<file path="src/rtl/master_spi_controller.sv">
`timescale 1ns/1ps
// master_spi_controller
//   SPI master, one word per transfer, MSB first, configurable CPOL/CPHA.
//   Frame: IDLE -> SETUP (cs low, MSB on mosi0) -> TRANSFER (2*DATA_WIDTH
//   sclk toggles) -> HOLD (cs still low) -> IDLE (rx_data loaded, rx_valid).
//
// Parameters
//   DATA_WIDTH : bits per transfer (2..32)
//   BAUD_DIV   : pclk cycles per sclk half-period (1..255)
//   CPOL       : sclk idle level
//   CPHA       : 0 = sample on leading edge, 1 = sample on trailing edge
//
// Ports
//   pclk     : clock, rising edge
//   areset   : asynchronous active-low reset
//   start    : transfer request, honoured only while ready=1
//   tx_data  : word to send
//   ready    : controller idle, start will be accepted
//   rx_data  : last received word
//   rx_valid : one-cycle pulse when rx_data updates
//   sclk     : serial clock
//   cs       : active-low slave select
//   mosi0    : serial data out
//   miso0    : serial data in
module master_spi_controller #(
    parameter int DATA_WIDTH = 8,
    parameter int BAUD_DIV   = 2,
    parameter bit CPOL       = 1'b0,
    parameter bit CPHA       = 1'b0
) (
    input  logic                  pclk,
    input  logic                  areset,
    input  logic                  start,
    input  logic [DATA_WIDTH-1:0] tx_data,
    output logic                  ready,
    output logic [DATA_WIDTH-1:0] rx_data,
    output logic                  rx_valid,
    output logic                  sclk,
    output logic                  cs,
    output logic                  mosi0,
    input  logic                  miso0
);

    localparam int DIV_W = $clog2(BAUD_DIV + 1);
    localparam int BIT_W = $clog2(2 * DATA_WIDTH + 1);
    localparam logic [DIV_W-1:0] DIV_LAST = DIV_W'(BAUD_DIV - 1);
    localparam logic [BIT_W-1:0] BIT_LAST = BIT_W'(2 * DATA_WIDTH - 1);

    typedef enum logic [1:0] {
        IDLE,
        SETUP,
        TRANSFER,
        HOLD
    } state_t;

    state_t                  r_state;
    state_t                  r_state_next;
    logic [DIV_W-1:0]        r_div_cnt;
    logic [BIT_W-1:0]        r_bit_cnt;
    logic [DATA_WIDTH-1:0]   r_tx_shift;
    logic [DATA_WIDTH-1:0]   r_rx_shift;
    logic [DATA_WIDTH-1:0]   r_rx_data;
    logic                    r_rx_valid;
    logic                    r_sclk;
    logic                    r_cs;

    logic w_div_last;
    logic w_accept;
    logic w_edge;
    logic w_leading;
    logic w_trailing;
    logic w_sample;
    logic w_shift;
    logic w_finish;

    always_ff @(posedge pclk or negedge areset) begin
        if (!areset) begin
            r_state <= IDLE;
        end else begin
            r_state <= r_state_next;
        end
    end

    always_comb begin
        r_state_next = r_state;
        w_div_last   = (r_div_cnt == DIV_LAST);
        w_accept     = 1'b0;
        w_edge       = 1'b0;
        w_finish     = 1'b0;
        case (r_state)
            IDLE: begin
                if (start) begin
                    w_accept     = 1'b1;
                    r_state_next = SETUP;
                end
            end
            SETUP: begin
                if (w_div_last) begin
                    r_state_next = TRANSFER;
                end
            end
            TRANSFER: begin
                if (w_div_last) begin
                    w_edge = 1'b1;
                    if (r_bit_cnt == BIT_LAST) begin
                        r_state_next = HOLD;
                    end
                end
            end
            HOLD: begin
                if (w_div_last) begin
                    w_finish     = 1'b1;
                    r_state_next = IDLE;
                end
            end
            default: r_state_next = IDLE;
        endcase

        // Even toggle index = leading edge, odd = trailing edge.
        w_leading  = w_edge && !r_bit_cnt[0];
        w_trailing = w_edge &&  r_bit_cnt[0];
        if (CPHA) begin
            w_sample = w_trailing;
            // First leading edge keeps the MSB presented during SETUP.
            w_shift  = w_leading && (r_bit_cnt != '0);
        end else begin
            w_sample = w_leading;
            // No shift after the final sample; mosi0 holds the LSB into HOLD.
            w_shift  = w_trailing && (r_bit_cnt != BIT_LAST);
        end
    end

    always_ff @(posedge pclk or negedge areset) begin
        if (!areset) begin
            r_div_cnt  <= '0;
            r_bit_cnt  <= '0;
            r_tx_shift <= '0;
            r_rx_shift <= '0;
            r_rx_data  <= '0;
            r_rx_valid <= 1'b0;
            r_sclk     <= CPOL;
            r_cs       <= 1'b1;
        end else begin
            r_rx_valid <= 1'b0;

            if (r_state == IDLE) begin
                r_div_cnt <= '0;
                r_bit_cnt <= '0;
            end else begin
                r_div_cnt <= w_div_last ? '0 : r_div_cnt + 1'b1;
            end

            if (w_accept) begin
                r_tx_shift <= tx_data;
                r_cs       <= 1'b0;
            end

            if (w_edge) begin
                r_sclk    <= ~r_sclk;
                r_bit_cnt <= r_bit_cnt + 1'b1;
            end

            if (w_shift) begin
                r_tx_shift <= {r_tx_shift[DATA_WIDTH-2:0], 1'b0};
            end

            if (w_sample) begin
                r_rx_shift <= {r_rx_shift[DATA_WIDTH-2:0], miso0};
            end

            if (w_finish) begin
                r_cs       <= 1'b1;
                r_rx_data  <= r_rx_shift;
                r_rx_valid <= 1'b1;
            end
        end
    end

    assign ready    = (r_state == IDLE);
    assign rx_data  = r_rx_data;
    assign rx_valid = r_rx_valid;
    assign sclk     = r_sclk;
    assign cs       = r_cs;
    assign mosi0    = r_tx_shift[DATA_WIDTH-1];

endmodule

</file>
<file path="config.mk">
export PLATFORM = ihp-sg13g2
export DESIGN_NAME = master_spi_controller
export DESIGN_NICKNAME = d
export VERILOG_FILES = /design/src/rtl/master_spi_controller.sv
export SDC_FILE = /design/constraint.sdc
export NUM_CORES = 1
export LEC_CHECK = 0
export ABC_AREA = 1
export BUFFER_PORTS_ARGS = -buffer_cell sg13g2_buf_1
export CAP_MARGIN = 20
export CORE_MARGIN = 30
export CORE_UTILIZATION = 55
export CTS_CLUSTER_SIZE = 5
export DETAILED_ROUTE_END_ITERATION = 12
export GPL_TIMING_DRIVEN = 0
export PLACE_DENSITY = 0.8
export SLEW_MARGIN = 5
export SYNTH_ARGS = -nofsm -noshare
export SYNTH_HDL_FRONTEND = slang
export SYNTH_SLANG_ARGS = --single-unit
</file>
<file path="constraint.sdc">
create_clock -name pclk -period 1.4 [get_ports pclk]
set_clock_uncertainty 0.2 [all_clocks]
set_input_delay 0 -clock pclk [delete_from_list [all_inputs] [get_ports pclk]]
set_output_delay 0 -clock pclk [all_outputs]
set_load 0.05 [all_outputs]
</file>
<file path="ihp-sg13g2_excerpts/config.mk">
# Some lines of ihp-sg13g2/config.mk
# A value set with ?= is a default, which the design's own settings replace.
export DONT_USE_CELLS += \
sg13g2_lgcp_1 \
sg13g2_sighold \
sg13g2_slgcp_1 \
sg13g2_dfrbp_2
export IO_PLACER_V ?= Metal2
export IO_PLACER_H ?= Metal3
export CORE_MARGIN ?= 17.5
export PLACE_DENSITY ?= 0.65
export MIN_ROUTING_LAYER    ?= Metal2
export MAX_ROUTING_LAYER    ?= Metal5
</file>
<file path="ihp-sg13g2_excerpts/tech.lef">
# Some lines of ihp-sg13g2/lef/sg13g2_tech.lef
LAYER Metal2
  TYPE ROUTING ;
  DIRECTION VERTICAL ;
  PITCH 0.48 ;
  WIDTH 0.20 ;
END Metal2
LAYER Metal3
  TYPE ROUTING ;
  DIRECTION HORIZONTAL ;
  PITCH 0.42 ;
  WIDTH 0.20 ;
END Metal3
LAYER Metal4
  TYPE ROUTING ;
  DIRECTION VERTICAL ;
  PITCH 0.48 ;
  WIDTH 0.20 ;
END Metal4
LAYER Metal5
  TYPE ROUTING ;
  DIRECTION HORIZONTAL ;
  PITCH 0.42 ;
  WIDTH 0.20 ;
END Metal5
# Some lines of ihp-sg13g2/lef/sg13g2_stdcell.lef
SITE CoreSite
  CLASS CORE ;
  SIZE 0.48 BY 3.78 ;
END CoreSite
</file>
<file path="ihp-sg13g2_excerpts/setRC.tcl">
# Some lines of ihp-sg13g2/setRC.tcl
# Resistance in kohm and capacitance in pF, per um of wire. Final timing uses extracted values instead.
set_layer_rc -layer Metal2 -resistance 2.53519E-03 -capacitance 1.69121E-04
set_layer_rc -layer Metal3 -resistance 1.54329E-03 -capacitance 1.82832E-04
set_layer_rc -layer Metal4 -resistance 6.31424E-04 -capacitance 1.66454E-04
set_layer_rc -layer Metal5 -resistance 6.84051E-04 -capacitance 8.57431E-05
set_wire_rc -signal -resistance 2.07259E-03 -capacitance 1.73072E-04
set_wire_rc -clock -resistance 2.48603E-03 -capacitance 1.44812E-04
</file>
<file path="ihp-sg13g2_excerpts/cells.lib">
/* Excerpt of the cell library that the flow read, with its values unchanged. It holds, for a
   selection of cell families, the type with the most total area after synthesis of the first run.
   Some cells of the worst setup path after synthesis of the first run are included. Delay tables
   are given for some arcs of that path. The other tables are samples, cut to their first index
   points. Everything else is left out. */
/* ihp-sg13g2/lib/sg13g2_stdcell_typ_1p20V_25C.lib */
library (sg13g2_stdcell_typ_1p20V_25C) {
  delay_model : table_lookup;
  capacitive_load_unit (1,pf);
  leakage_power_unit : "1pW";
  time_unit : "1ns";
  voltage_unit : "1V";
  nom_temperature : 25;
  nom_voltage : 1.2;
  operating_conditions (sg13g2_stdcell_typ_1p20V_25C) {
    process : 1;
    temperature : 25;
    voltage : 1.2;
  }
  power_lut_template (POWER_7x7ds1) {
    variable_1 : input_transition_time;
    variable_2 : total_output_net_capacitance;
  }
  lu_table_template (TIMING_DELAY_7x7ds1) {
    variable_1 : input_net_transition;
    variable_2 : total_output_net_capacitance;
  }
  power_lut_template (passive_POWER_7x1ds1) {
    variable_1 : input_transition_time;
  }
  cell (sg13g2_a21oi_1) {
    area : 9.072;
    cell_leakage_power : 114.477;
    pin (Y) {
      direction : "output";
      function : "!((A1*A2)+B1)";
      max_capacitance : 0.3;
    }
    pin (A1) {
      direction : "input";
      capacitance : 0.00301392;
    }
    pin (A2) {
      direction : "input";
      capacitance : 0.00304949;
    }
    pin (B1) {
      direction : "input";
      capacitance : 0.00287829;
    }
  }
  cell (sg13g2_buf_4) {
    area : 14.5152;
    pin (X) {
      direction : "output";
      function : "A";
      max_capacitance : 1.2;
      timing () {
        related_pin : "A";
        timing_sense : positive_unate;
        timing_type : combinational;
        cell_fall (TIMING_DELAY_7x7ds1) {
          index_1 ("0.0186, 0.0966, 0.174, 0.3294, 0.6408, 1.263, 2.5074");
          index_2 ("0.001, 0.0936, 0.156, 0.2592, 0.432, 0.72, 1.2");
          values ( \
            "0.0624446, 0.126646, 0.162059, 0.219971, 0.3164, 0.47678, 0.744084", \
            "0.0998451, 0.165055, 0.200625, 0.258456, 0.354944, 0.515315, 0.782426", \
            "0.124525, 0.191821, 0.227359, 0.285247, 0.381483, 0.541902, 0.809068", \
            "0.159644, 0.231784, 0.267445, 0.325087, 0.421314, 0.581694, 0.848629", \
            "0.206049, 0.287523, 0.324136, 0.381138, 0.476863, 0.636349, 0.903047", \
            "0.260422, 0.356317, 0.393672, 0.451581, 0.546171, 0.704788, 0.970741", \
            "0.316414, 0.433542, 0.476436, 0.536923, 0.632485, 0.792146, 1.05667" \
          );
        }
      }
    }
    pin (A) {
      direction : "input";
      capacitance : 0.00370215;
    }
  }
  cell (sg13g2_dfrbpq_1) {
    area : 48.9888;
    cell_leakage_power : 510.516;
    pin (Q) {
      direction : "output";
      function : "IQ";
      max_capacitance : 0.3;
    }
    pin (CLK) {
      direction : "input";
      capacitance : 0.00276968;
      internal_power () {
        rise_power (passive_POWER_7x1ds1) {
          index_1 ("0.0186, 0.0966, 0.174");
          values ( \
            "0.0110468, 0.0106605, 0.0106869" \
          );
        }
      }
    }
    pin (D) {
      direction : "input";
      capacitance : 0.00141962;
    }
    pin (RESET_B) {
      direction : "input";
      capacitance : 0.00508666;
    }
    ff (IQ,IQN) {
      clear : "RESET_B'";
      clocked_on : "CLK";
      next_state : "D";
    }
  }
  cell (sg13g2_nand2_1) {
    area : 7.2576;
    cell_leakage_power : 81.2456;
    pin (Y) {
      direction : "output";
      function : "!(A*B)";
      max_capacitance : 0.3;
      internal_power () {
        related_pin : "B";
        rise_power (POWER_7x7ds1) {
          index_1 ("0.0186, 0.0966");
          index_2 ("0.001, 0.0234, 0.039");
          values ( \
            "0.00191815, 0.00206323, 0.00203896", \
            "0.00176814, 0.00192937, 0.00193448" \
          );
        }
      }
    }
    pin (A) {
      direction : "input";
      capacitance : 0.00288593;
    }
    pin (B) {
      direction : "input";
      capacitance : 0.00297812;
    }
  }
  cell (sg13g2_nand2_2) {
    area : 10.8864;
    pin (Y) {
      direction : "output";
      function : "!(A*B)";
      max_capacitance : 0.6;
      timing () {
        related_pin : "A";
        timing_sense : negative_unate;
        timing_type : combinational;
        cell_fall (TIMING_DELAY_7x7ds1) {
          index_1 ("0.0186, 0.0966, 0.174, 0.3294, 0.6408, 1.263, 2.5074");
          index_2 ("0.001, 0.0468, 0.078, 0.1296, 0.216, 0.36, 0.6");
          values ( \
            "0.027759, 0.128487, 0.194985, 0.3049, 0.488909, 0.795165, 1.30555", \
            "0.0486642, 0.169885, 0.237191, 0.347275, 0.531201, 0.837848, 1.34838", \
            "0.0604594, 0.205843, 0.277278, 0.388975, 0.572965, 0.879277, 1.39052", \
            "0.0763355, 0.262417, 0.345925, 0.467489, 0.655471, 0.962134, 1.4726", \
            "0.099341, 0.346731, 0.452737, 0.598365, 0.809961, 1.12933, 1.64114", \
            "0.131764, 0.467953, 0.607116, 0.796369, 1.05556, 1.42464, 1.97195", \
            "0.178595, 0.631576, 0.82412, 1.07624, 1.41814, 1.88283, 2.53313" \
          );
        }
      }
    }
    pin (A) {
      direction : "input";
      capacitance : 0.00559162;
    }
    pin (B) {
      direction : "input";
      capacitance : 0.00571313;
    }
  }
}
</file>
=== After elaboration in Yosys (flattened, before gate mapping) ===
Cells that the tools add are included.

* Output and inout port bits: 13
* Word-level logic and storage cells: 52
* Register bits: 36

* Add/sub/neg operators: 2
* Eq/ne operators: 11
* Multiplexer cells: 20
* Bitwise operators: 1
* Reductions and logical operators: 9

{| class="wikitable"
|+ Operators by type and width
! operator !! number
|-
| 8-bit 2-to-1 mux || 2
|-
| 2-bit 2-to-1 mux || 7
|-
| 5-bit 2-to-1 mux || 2
|-
| 2-bit != test (second input constant) || 5
|-
| 1-bit 2-to-1 mux || 8
|-
| 2-bit one-hot mux with 4 select lines || 1
|-
| 2-bit nonzero test || 3
|-
| 5-bit by 1-bit adder with 5-bit output (second input constant) || 1
|-
| 5-bit by 4-bit equality test with 1-bit output (second input constant) || 1
|-
| 5-bit by 4-bit != test with 1-bit output (second input constant) || 1
|-
| 5-bit AND reduction || 1
|-
| 2-bit by 1-bit equality test with 1-bit output (second input constant) || 2
|-
| 2-bit equality test (second input constant) || 2
|-
| 1-bit logical AND || 3
|-
| 2-bit by 1-bit adder with 2-bit output (second input constant) || 1
|-
| 2-bit logical NOT || 1
|-
| 1-bit logical NOT || 1
|-
| 1-bit inverter || 1
|}

=== Longest topological paths before layout ===
Gate-level depths: netlist of the first run.

* Depth in word-level cells: 6
* Depth in mapped cells: 9
* Gate-level depth less buffers: 7

=== Least setup slack after synthesis of the first run ===
Ideal clock, no wire load.

* Kind: register to register
* From: register r_div_cnt[0]
* To: register r_tx_shift[5]
* Stages on the path, launching flop included: 8
* Setup slack: 241 ps
* Buffers on the path: 1
* Library setup time: 118 ps
* Arrival: 840 ps
* Required time: 1082 ps
* Cell sequence: dfrbpq_1 > nand2_2 > nor3_2 > nand2_2 > buf_4 > nand2_2 > nand2_2 > nand2_2

* Cells in the longest elaborated chain, start to end: 6
* Elaborated cells between the ends (all ways): 7
* Those cells by class: eq/ne: 1; mux: 3; reduce/logical: 3

{| class="wikitable"
|+ Ends and longest elaborated chain
! what !! line !! RTL
|-
| from (decl) || 58 || <nowiki>logic [DIV_W-1:0] r_div_cnt;</nowiki>
|-
| from (signal assigned) || 150 || <nowiki>r_div_cnt <= w_div_last ? '0 : r_div_cnt + 1'b1;</nowiki>
|-
| 2-bit by 1-bit equality test with 1-bit output * || 86 || <nowiki>w_div_last = (r_div_cnt == DIV_LAST);</nowiki>
|-
| 1-bit 2-to-1 mux * || 103 || <nowiki>if (w_div_last) begin</nowiki>
|-
| 1-bit 2-to-1 mux * || 90 || <nowiki>case (r_state)</nowiki>
|-
| 1-bit logical AND * || 121 || <nowiki>w_trailing = w_edge && r_bit_cnt[0];</nowiki>
|-
| 1-bit logical AND * || 129 || <nowiki>w_shift = w_trailing && (r_bit_cnt != BIT_LAST);</nowiki>
|-
| 8-bit 2-to-1 mux / 2-bit nonzero test (equally long branches) || n/a ||
|-
| to (signal assigned) || 154 || <nowiki>r_tx_shift <= tx_data;</nowiki>
|-
| to (signal assigned) || 164 || <nowiki>r_tx_shift <= {r_tx_shift[DATA_WIDTH-2:0], 1'b0};</nowiki>
|-
| to (decl) || 60 || <nowiki>logic [DATA_WIDTH-1:0] r_tx_shift;</nowiki>
|}

Every way passes the cells marked *; elsewhere a longest branch is shown, timed or not.
A chain may end at the register's enable or synchronous reset.

=== Final worst setup path of the first run ===
* From: register r_bit_cnt[1]
* To: register r_tx_shift[3]

* Cells in the longest elaborated chain, start to end: 3
* Elaborated cells between the ends (all ways): 4
* Those cells by class: eq/ne: 1; mux: 1; reduce/logical: 2

{| class="wikitable"
|+ Ends and longest elaborated chain
! what !! line !! RTL
|-
| from (decl) || 59 || <nowiki>logic [BIT_W-1:0] r_bit_cnt;</nowiki>
|-
| from (signal assigned) || 160 || <nowiki>r_bit_cnt <= r_bit_cnt + 1'b1;</nowiki>
|-
| 5-bit by 4-bit != test with 1-bit output * || 129 ||
|-
| 1-bit logical AND * || 129 ||
|-
| 8-bit 2-to-1 mux / 2-bit nonzero test (equally long branches) || n/a ||
|}

Marked as above.

=== Cells and area after synthesis of the first run, for the excerpt's cell types ===
{| class="wikitable"
|+ Cells by type
! cell type !! number !! area of all instances (µm²)
|-
| dfrbpq_1 || 36 || 1763.6
|-
| nand2_1 || 39 || 283.0
|-
| a21oi_1 || 14 || 127.0
|-
| nand2_2 || 10 || 108.9
|-
| buf_4 || 3 || 43.5
|-
| other types (16) || 76 || 633.2
|-
| all cells || 178 || 2959.3
|}

=== Slew, load and delay along the worst setup path after synthesis of the first run ===
Ideal clock, no wire load.

* Kind: register to register
* Launch clock arrival: 0.0000 ns

{| class="wikitable"
|+ Arcs
! cell type !! pins !! edge in and out !! input transition (ns) !! fanout !! load capacitance (pF) !! arc delay (ns) !! arrival at the output (ns)
|-
| dfrbpq_1 || CLK to Q || rise to rise || 0.0000 || 3 || 0.0119 || 0.1791 || 0.1791
|-
| nand2_2 || B to Y || rise to fall || 0.0591 || 5 || 0.0227 || 0.0964 || 0.2755
|-
| nor3_2 || B to Y || fall to rise || 0.0806 || 9 || 0.0306 || 0.2190 || 0.4945
|-
| nand2_2 || B to Y || rise to fall || 0.2259 || 6 || 0.0178 || 0.1285 || 0.6230
|-
| buf_4 || A to X || fall to fall || 0.0870 || 10 || 0.0338 || 0.1182 || 0.7413
|-
| nand2_2 || A to Y || fall to rise || 0.0420 || 1 || 0.0057 || 0.0335 || 0.7748
|-
| nand2_2 || A to Y || rise to fall || 0.0307 || 1 || 0.0055 || 0.0412 || 0.8160
|-
| nand2_2 || A to Y || fall to rise || 0.0322 || 1 || 0.0014 || 0.0243 || 0.8404
|}

* Arrival: 0.8404 ns
* Required time: 1.0818 ns
* Setup slack: 0.2415 ns

==> results of run 1 <==
-- logic make-up (layout without fill, tap and decap cells) --
family	after synthesis	in the layout	synth area share
buf+inv	28	96	0.0662
simple gates	85	85	0.242
xor+xnor	2	2	0.00981
mux	1	1	0.00613
flops	36	36	0.596
compound gates	26	26	0.0797
-- cell usage after synthesis, drive strengths merged --
master,count
buf,5
dfrbpq,36
inv,23
nand3,16
nor2b,2
xnor2,1
mux2,1
xor2,1
nand2,49
a21oi,14
nand2b,2
o21ai,12
nor2,13
nor3,3
-- metrics by stage --
stage / setup TNS (ns) / power [mW]
floorplan: 0 / 2.93
global placement: 0 / 3.17
detailed placement: -1.24 / 3.25
CTS: 0 / 3.75
global route: -0.0914 / 3.97
finish: 0 / 3.78
-- routing by layer --
layer | GRT usage | vias to the layer above | routed length, µm
Metal3 | 0.0629 | 28 | 2170
Metal5 | 0 | - | 0
Metal2 | 0.118 | 638 | 3190
Metal4 | 0.000778 | 0 | 169
Metal1 | - | 727 | -
-- flip-flops by register name, summed over array words and instances, names as in the netlist --
name / count
r_bit_cnt: 5
sclk: 1
cs: 1
rx_valid: 1
r_state: 2
r_div_cnt: 2
r_rx_shift: 8
rx_data: 8
r_tx_shift: 8
-- timing repair --
action                                  4_1_cts  5_1_grt
setup buffers                                 1        7
endpoints found under the hold margin         9        0
gates resized for setup                       6        9
hold buffers                                 10        0
endpoints found under the setup margin       13       20
pin swaps                                     1        3
-- how the worst min path moves through the flow --
stage | start | end | cells after the start | slack (ns)
3_3_place_gp | tx_data[0] | r_tx_shift[0] | 3 | -0.03
6_report | areset | r_rx_shift[5] | 2 | 0.01
2_1_floorplan | areset | cs | 0 | -0.10
3_5_place_dp | tx_data[0] | r_tx_shift[0] | 3 | -0.03
5_1_grt | areset | r_rx_shift[5] | 2 | 0.03
4_1_cts | areset | r_rx_shift[5] | 2 | 0.008
-- cell type report --
| class | count | area [µm²] |
|---|---|---|
| Multi-Input combinational cell | 114 | 1000 |
| Sequential cell | 36 | 1770 |
| Timing Repair Buffer | 55 | 533 |
| Buffer | 5 | 61.7 |
| Fill cell | 246 | 1590 |
| Inverter | 23 | 134 |
| Clock buffer | 9 | 131 |
| Clock inverter | 4 | 21.8 |
-- layout by cell type (no fill, tap or decap), drive strengths merged --
cell type    netlist  final
xor2               1      1
dfrbpq            36     36
nor2              13     13
nand2             49     49
buf                5     59
mux2               1      1
o21ai             12     12
a21oi             14     14
nand2b             2      2
nor3               3      3
inv               23     27
nand3             16     16
nor2b              2      2
xnor2              1      1
dlygate4sd3        0     10
-- power by group through the flow --
stage | sequential, mW | combinational, mW | clock (mW)
final | 2.13 | 1.17 | 0.475
after global placement | 2.12 | 1.05 | 0
after CTS | 2.12 | 1.14 | 0.485
after detailed placement | 2.14 | 1.11 | 0
after floorplan | 2.35 | 0.584 | 0
after global routing | 2.16 | 1.29 | 0.526
==> flow_summary_export.csv, run 1 <==
group,metric,value,unit
placed_design,post_dp_cell_area,3230,µm²
timing,setup_viol,0,
yosys,netlist_top_cells_area,"dfrbpq_1 (60%), nand2_1 (9.6%), nand3_1 (4.9%), a21oi_1 (4.3%), inv_1 (3.7%)",
critical_path,crit_type,"register to register",
floorplanning,io-pin-count,25,
route,drc,0,
power,power.density,1040,nW/µm²
clock_network,clock_latency,0.22,ns
cells_and_area,fin_util,0.697,
global_route,grt_max_degree,9,
cells_and_area,design_area,3650,µm²
route,route.antenna.remaining_nets,0,
critical_path,cp-start-kind,"register",
power,power_leakage,121,nW
floorplanning,initial_core_util,0.565,
critical_path,crit_family,"simple AND/OR/NAND/NOR gates",
global_route,antenna_found_initial,0,
timing,drv_fanout,0,
clock_network,cts.sinks,36,
floorplanning,dieWidth,133,µm
timing,fin_ws,0.0450,ns
critical_path,slowest_stage,"dfrbpq_2",
critical_path,reg2reg_from,"r_bit_cnt[1]",
timing,finalCritPeriodShare,0.968,
power,p_int,2.61,mW
clock_network,cts.root.buffer_cell,"buf_4",
cells_and_area,final_nets,256,
critical_path,r2r_end,"r_tx_shift[3]",
route,wl,5520,µm
yosys,yosysUniqueCellTypes,21,
power,power_frac_comb,0.311,
floorplanning,core-area,5240,µm²
placed_design,place_ws,-0.154,ns
power,peakVddDrop,0.00478,V
clock_network,cts_buffer_depth,2,
yosys,ys_ff_latch,36,
power,power.share.clock,0.126,
timing,rsz0062_at_grt,"yes",
critical_path,reg2reg_slack,0.05,ns
critical_path,critPathBufInv,4,
floorplanning,die_y,133,µm
floorplanning,rows,19,
critical_path,ff2ff_path_depth,10,
critical_path,worstPathArrival,1.26,ns
clock_network,htree_levels,3,
yosys,yosys_warnings,1,
clock_network,path_clk_slew,0.04,ns
critical_path,critPathLaunch,"r_bit_cnt[1]",
cells_and_area,num_antenna_cells,0,
critical_path,worstPathRequired,1.30,ns
timing,whs,0.00977,ns
min_path,hp-class,"primary input to async pin",
placed_design,dp_cells,215,
placed_design,gp_congestion,0.483,
yosys,syn_nets,190,
critical_path,crit_chain,"nand2_1 -> nor2b_2 -> nand3_1 -> buf_2 -> buf_4 -> nand2_2 -> buf_4 -> buf_8 -> nand3_1 -> nand2_1",
timing,slew_viol_final,0,
route,via_per_inst,5.66,
yosys,ys_seq_area_frac,0.596,
clock_network,numCtsBuffers,9,
global_route,grt_pass1_vias,1406,
yosys,syn_avg_cell_area,16.6,µm²
global_route,grt_use_total,0.0439,
yosys,synth_top_area_share,0.596,
placed_design,port-buffer-count,24,
timing,worstMarginPinSlew,0.238,ns
floorplanning,tapCellCount,0,
critical_path,cpPeakStageDelay,0.21,ns
critical_path,cp-end-kind,"register",
yosys,yosys.area.top_type,"dfrbpq_1",
route,dr.pass1.iters,4,
yosys,syn_inst,178,
clock_network,cts_tree,"built",
floorplanning,dieArea,17800,µm²
cells_and_area,fin_cells,246,
timing,fin_crit,1.35,ns
job,cap_violations,0,
power,p_sw_frac,0.309,
global_route,grt_pass1_wl,8570,µm
cells_and_area,drive_above_1_share,0.167,
critical_path,path_depth,10,
cells_and_area,syn_to_final_growth,23.4,%
placed_design,place_hpwl,3920,µm
yosys,syn_area,2960,µm²
route,drt_iter0_drc,113,
timing,maxSlewHeadroom,0.905,
run_status,status,"complete, no violations",
power,switchingPower,1.17,mW
timing,hold_violations,0,
global_route,grt_overflow,0,
critical_path,critPathMaxFanout,8,
route,wl_per_cell,22.5,µm
timing,fmax,0.738,GHz
power,seqPwrFrac,0.564,
critical_path,endpoint,"r_tx_shift[3]",
route,vias,1393,
Power figures use the tool's default switching activity.
==> inputs of run 2 (changes only) <==
==> constraint.sdc (replaced) <==
create_clock -name pclk -period 1.4 [get_ports pclk]
set_clock_uncertainty 0.2 [all_clocks]
set_input_delay 0.14 -clock pclk [delete_from_list [all_inputs] [get_ports pclk]]
set_output_delay 0.14 -clock pclk [all_outputs]
set_load 0.05 [all_outputs]
==> run 2 against run 1 <==
  * Combinational power is essentially flat
  * Sequential share of layout area grew 0.22 points
  * Via count shrank 0.93%
  * Critical path type unchanged
  * Critical endpoint unchanged
  * Largest cell class unchanged
  * Highest routed layer unchanged
==> flow_summary_export.csv, run 2 (synthesized netlist as in run 1, its figures left out) <==
group,metric,value,unit
clock_network,cts.root.buffer_cell,"buf_4",
cells_and_area,num-fill-cells,246,
timing,fin_crit,1.36,ns
job,cap_violations,0,
cells_and_area,fin_util,0.694,
timing,maxSlewHeadroom,0.903,
cells_and_area,drive_above_1_share,0.167,
cells_and_area,final_common_cell,"nand2_1",
power,power_leakage,122,nW
route,vias,1380,
timing,finalCritPeriodShare,0.969,
clock_network,path_clk_slew,0.04,ns
placed_design,post_dp_cell_area,3230,µm²
cells_and_area,syn_to_final_growth,22.8,%
min_path,hold_end,"sclk",
critical_path,reg2reg_slack,0.04,ns
cells_and_area,fin_cells,245,
clock_network,htree_levels,3,
timing,drv_fanout,0,
min_path,hp-class,"register to register",
critical_path,cp-end-kind,"register",
floorplanning,io-pin-count,25,
floorplanning,rows,19,
power,peakVddDrop,0.00657,V
route,dr.pass1.iters,4,
floorplanning,tapCellCount,0,
clock_network,cts_tree,"built",
cells_and_area,multi_input_area,1000,µm²
route,via_per_inst,5.63,
placed_design,place_hpwl,3920,µm
critical_path,worstPathRequired,1.30,ns
global_route,grt_max_degree,9,
global_route,grt_pass1_wl,8500,µm
critical_path,worstPathArrival,1.26,ns
power,power_frac_comb,0.311,
critical_path,r2r_end,"r_tx_shift[3]",
cells_and_area,regArea,1770,µm²
critical_path,ff2ff_path_depth,10,
route,drc,0,
placed_design,port-buffer-count,24,
timing,worstMarginPinSlew,0.244,ns
power,seqPwrFrac,0.564,
global_route,grt_pass1_vias,1403,
timing,setup_viol,0,
cells_and_area,final_cell_mix,"nand2_1 (39), buf_1 (38), dfrbpq_1 (33), inv_1 (24), nand3_1 (16)",
power,power.density,1040,nW/µm²
route,route.antenna.remaining_nets,0,
critical_path,cp-start-kind,"register",
route,drt_iter0_drc,94,
floorplanning,dieArea,17800,µm²
cells_and_area,final_nets,255,
floorplanning,initial_core_util,0.565,
min_path,whs_path_depth,1,
timing,slew_viol_final,0,
clock_network,cts.sinks,36,
global_route,grt_overflow,0,
timing,rsz0062_at_grt,"yes",
floorplanning,core-area,5240,µm²
clock_network,numCtsBuffers,9,
route,wl,5600,µm
power,p_sw_frac,0.309,
floorplanning,die_y,133,µm
timing,fmax,0.737,GHz
critical_path,crit_type,"register to register",
clock_network,cts_buffer_depth,2,
cells_and_area,design_area,3630,µm²
global_route,antenna_found_initial,0,
critical_path,reg2reg_from,"r_bit_cnt[1]",
power,p_int,2.61,mW
power,switchingPower,1.17,mW
placed_design,dp_cells,215,
global_route,grt_use_total,0.0434,
timing,hold_violations,0,
placed_design,gp_congestion,0.483,
run_status,status,"complete, no violations",
clock_network,clock_latency,0.22,ns
route,wl_per_cell,22.9,µm
critical_path,critPathMaxFanout,8,
power,power.share.clock,0.126,
min_path,hp-start,"sclk",
floorplanning,dieWidth,133,µm
cells_and_area,num_antenna_cells,0,
## run 2: worst max path at each step
stage / from / to / slack [ns] / depth (start not counted)
after floorplan: r_div_cnt[0] / r_tx_shift[5] / 0.24 / 7
after global placement: areset / rx_data[7] / -0.01 / 1
after detailed placement: r_bit_cnt[1] / r_tx_shift[3] / -0.15 / 10
after CTS: r_bit_cnt[1] / r_tx_shift[6] / 0.002 / 10
after global routing: r_bit_cnt[1] / r_tx_shift[5] / -0.05 / 10
final: r_bit_cnt[1] / r_tx_shift[3] / 0.04 / 10
## run 2: power by group through the flow
stage	registers (mW)	clock network, mW	logic [mW]
2_1_floorplan	2.35	0	0.584
3_3_place_gp	2.12	0	1.05
3_5_place_dp	2.14	0	1.11
4_1_cts	2.12	0.485	1.14
5_1_grt	2.16	0.523	1.29
6_report	2.13	0.474	1.17
## run 2: critical path: stages, from the launching register on
cell and delay (ns):
dfrbpq_2 0.21, nand2_1 0.07, nor2b_2 0.08, nand3_1 0.09, buf_2 0.09, buf_4 0.10
nand2_2 0.06, buf_4 0.11, buf_8 0.08, nand3_1 0.08, nand2_1 0.06
## run 2: final cells by class
| type | instances | share of cell area |
|---|---|---|
| clock inverter | 4 | 0.00599 |
| buffer | 5 | 0.0170 |
| clock buffer | 9 | 0.0359 |
| sequential | 36 | 0.487 |
| inverter | 23 | 0.0369 |
| timing repair buffer | 54 | 0.142 |
| multi-input combinational | 114 | 0.275 |
## run 2: what timing repair did
item,CTS,global route
pin swaps,1,3
hold endpoints to repair,9,0
gates resized for setup,6,9
setup buffers,1,7
hold buffers,9,0
setup endpoints to repair,13,20
## run 2: per-stage QoR
step	setup WS, ns	total power [mW]	setup TNS, ns	hold slack [ns]
final	0.0429	3.78	0	0.0793
after CTS	0.00174	3.75	0	0.0822
after floorplan	0.241	2.93	0	0.0370
after global placement	-0.0103	3.17	-0.211	0.0664
after global routing	-0.0475	3.97	-0.155	0.0978
after detailed placement	-0.154	3.25	-1.24	0.0670
## run 2: metal layers
| layer | share of wire | vias up | track usage | routed length (µm) |
|---|---|---|---|---|
| Metal3 | 0.39 | 26 | 0.0627 | 2170 |
| Metal4 | 0.026 | 0 | 0.000519 | 147 |
| Metal2 | 0.59 | 628 | 0.116 | 3280 |
| Metal1 | - | 726 | - | - |
| Metal5 | 0 | - | 0 | 0 |
==> inputs of run 3 (changes only) <==
- MAX_ROUTING_LAYER: not set -> Metal4
==> run 3 against run 2 <==
  * Final area unchanged
  * Highest routed layer unchanged
  * Non-clock buffer count unchanged
  * Combinational power about the same
  * Critical path type unchanged
==> flow_summary_export.csv, run 3 (synthesized netlist as in run 1, its figures left out) <==
group,metric,value,unit
power,p_int,2.61,mW
run_status,status,"complete, no violations",
placed_design,place_hpwl,3920,µm
power,power.density,1040,nW/µm²
route,vias,1381,
floorplanning,initial_core_util,0.565,
clock_network,cts.sinks,36,
floorplanning,core-area,5240,µm²
clock_network,htree_levels,3,
timing,fin_crit,1.37,ns
power,power.share.clock,0.125,
placed_design,port-buffer-count,24,
timing,setup_viol,0,
global_route,grt_pass1_vias,1427,
route,wl,5580,µm
power,p_sw_frac,0.308,
power,switchingPower,1.16,mW
cells_and_area,design_area,3630,µm²
floorplanning,die_y,133,µm
power,peakVddDrop,0.00657,V
clock_network,cts.root.buffer_cell,"buf_4",
timing,finalCritPeriodShare,0.978,
timing,hold_violations,0,
timing,tns,0,ns
clock_network,cts_buffer_depth,2,
global_route,grt_max_degree,9,
timing,fmax,0.731,GHz
cells_and_area,num_antenna_cells,0,
cells_and_area,fin_cells,245,
route,drc,0,
route,via_per_inst,5.64,
floorplanning,io-pin-count,25,
placed_design,dp_cells,215,
placed_design,post_dp_cell_area,3230,µm²
timing,drv_fanout,0,
route,wl_per_cell,22.8,µm
timing,rsz0062_at_grt,"yes",
timing,worstMarginPinSlew,0.254,ns
cells_and_area,final_cell_mix,"nand2_1 (39), buf_1 (38), dfrbpq_1 (33), inv_1 (24), nand3_1 (16)",
power,power_frac_comb,0.311,
critical_path,worstPathArrival,1.27,ns
power,power_leakage,122,nW
clock_network,clock_latency,0.22,ns
floorplanning,dieArea,17800,µm²
min_path,hp-class,"register to register",
clock_network,path_clk_slew,0.04,ns
cells_and_area,drive_above_1_share,0.167,
floorplanning,tapCellCount,0,
route,route.antenna.remaining_nets,0,
critical_path,cp-start-kind,"register",
global_route,grt_use_total,0.0604,
cells_and_area,final_common_cell,"nand2_1",
job,cap_violations,0,
critical_path,crit_type,"register to register",
timing,maxSlewHeadroom,0.899,
route,drt_iter0_drc,90,
global_route,antenna_found_initial,0,
cells_and_area,syn_to_final_growth,22.8,%
global_route,grt_pass1_wl,8520,µm
route,dr.pass1.iters,5,
critical_path,reg2reg_slack,0.03,ns
clock_network,numCtsBuffers,9,
power,seqPwrFrac,0.564,
floorplanning,dieWidth,133,µm
timing,slew_viol_final,0,
cells_and_area,final_nets,255,
critical_path,critPathMaxFanout,8,
cells_and_area,num-fill-cells,246,
placed_design,gp_congestion,0.578,
global_route,grt_overflow,0,
clock_network,cts_tree,"built",
power,power,3.77,mW
critical_path,cp-end-kind,"register",
floorplanning,rows,19,
critical_path,worstPathRequired,1.30,ns
## run 3: cell counts in the layout (fill, tap and decap cells not counted)
Identical to the previous run, type by type.
## run 3: area by class of cell
cell class	count	area [µm²]	area share
Sequential cell	36	1770	0.487
Multi-Input combinational cell	114	1000	0.275
Timing Repair Buffer	54	517	0.142
Inverter	23	134	0.0369
Clock buffer	9	131	0.0359
Buffer	5	61.7	0.0170
Clock inverter	4	21.8	0.00599
## run 3: routing by layer
metal / track usage / wire, µm / vias up / share of wire
Metal5: - / 0 / - / 0
Metal4: 0.00130 / 245 / 0 / 0.044
Metal3: 0.0631 / 2150 / 44 / 0.39
Metal2: 0.116 / 3190 / 612 / 0.57
Metal1: - / - / 725 / -
## run 3: power groups by stage
stage / Sequential, mW / Combinational [mW] / Clock, mW
2_1_floorplan: 2.35 / 0.584 / 0
3_3_place_gp: 2.12 / 1.05 / 0
3_5_place_dp: 2.14 / 1.11 / 0
4_1_cts: 2.12 / 1.14 / 0.485
5_1_grt: 2.16 / 1.29 / 0.524
6_report: 2.13 / 1.17 / 0.472
## run 3: worst paths after layout
kind                                   start             to  depth (start not counted)
worst min register to register          sclk           sclk                          1
min in group asynchronous             areset  r_rx_shift[5]                          2
worst max register to register  r_div_cnt[0]  r_tx_shift[6]                          9
worst min-delay path                    sclk           sclk                          1
worst max-delay path            r_div_cnt[0]  r_tx_shift[6]                          9
max in group asynchronous             areset     rx_data[6]                          4
## run 3: timing repair
action                                  4_1_cts  5_1_grt
endpoints found under the hold margin         9        0
hold buffers                                  9        0
endpoints found under the setup margin       13       20
pin swaps                                     1        3
setup buffers                                 1        7
resized for setup                             6        9
## run 3: metrics by stage
stage	setup slack (ns)	hold WS [ns]	utilization
2_1_floorplan	0.241	0.0370	-
3_3_place_gp	-0.0103	0.0664	0.598
3_5_place_dp	-0.154	0.0670	0.616
4_1_cts	0.00174	0.0822	0.677
5_1_grt	-0.0479	0.0978	0.694
6_report	0.0314	0.0767	0.694
## run 3: critical path: stages (launching register included)
cell and delay, ns:
dfrbpq_1 0.21, nand2_2 0.12, nor3_2 0.15, buf_4 0.17, nand2_2 0.10, buf_4 0.11, buf_8 0.08, nand2_2 0.04
nand2_2 0.05, nand2_2 0.03
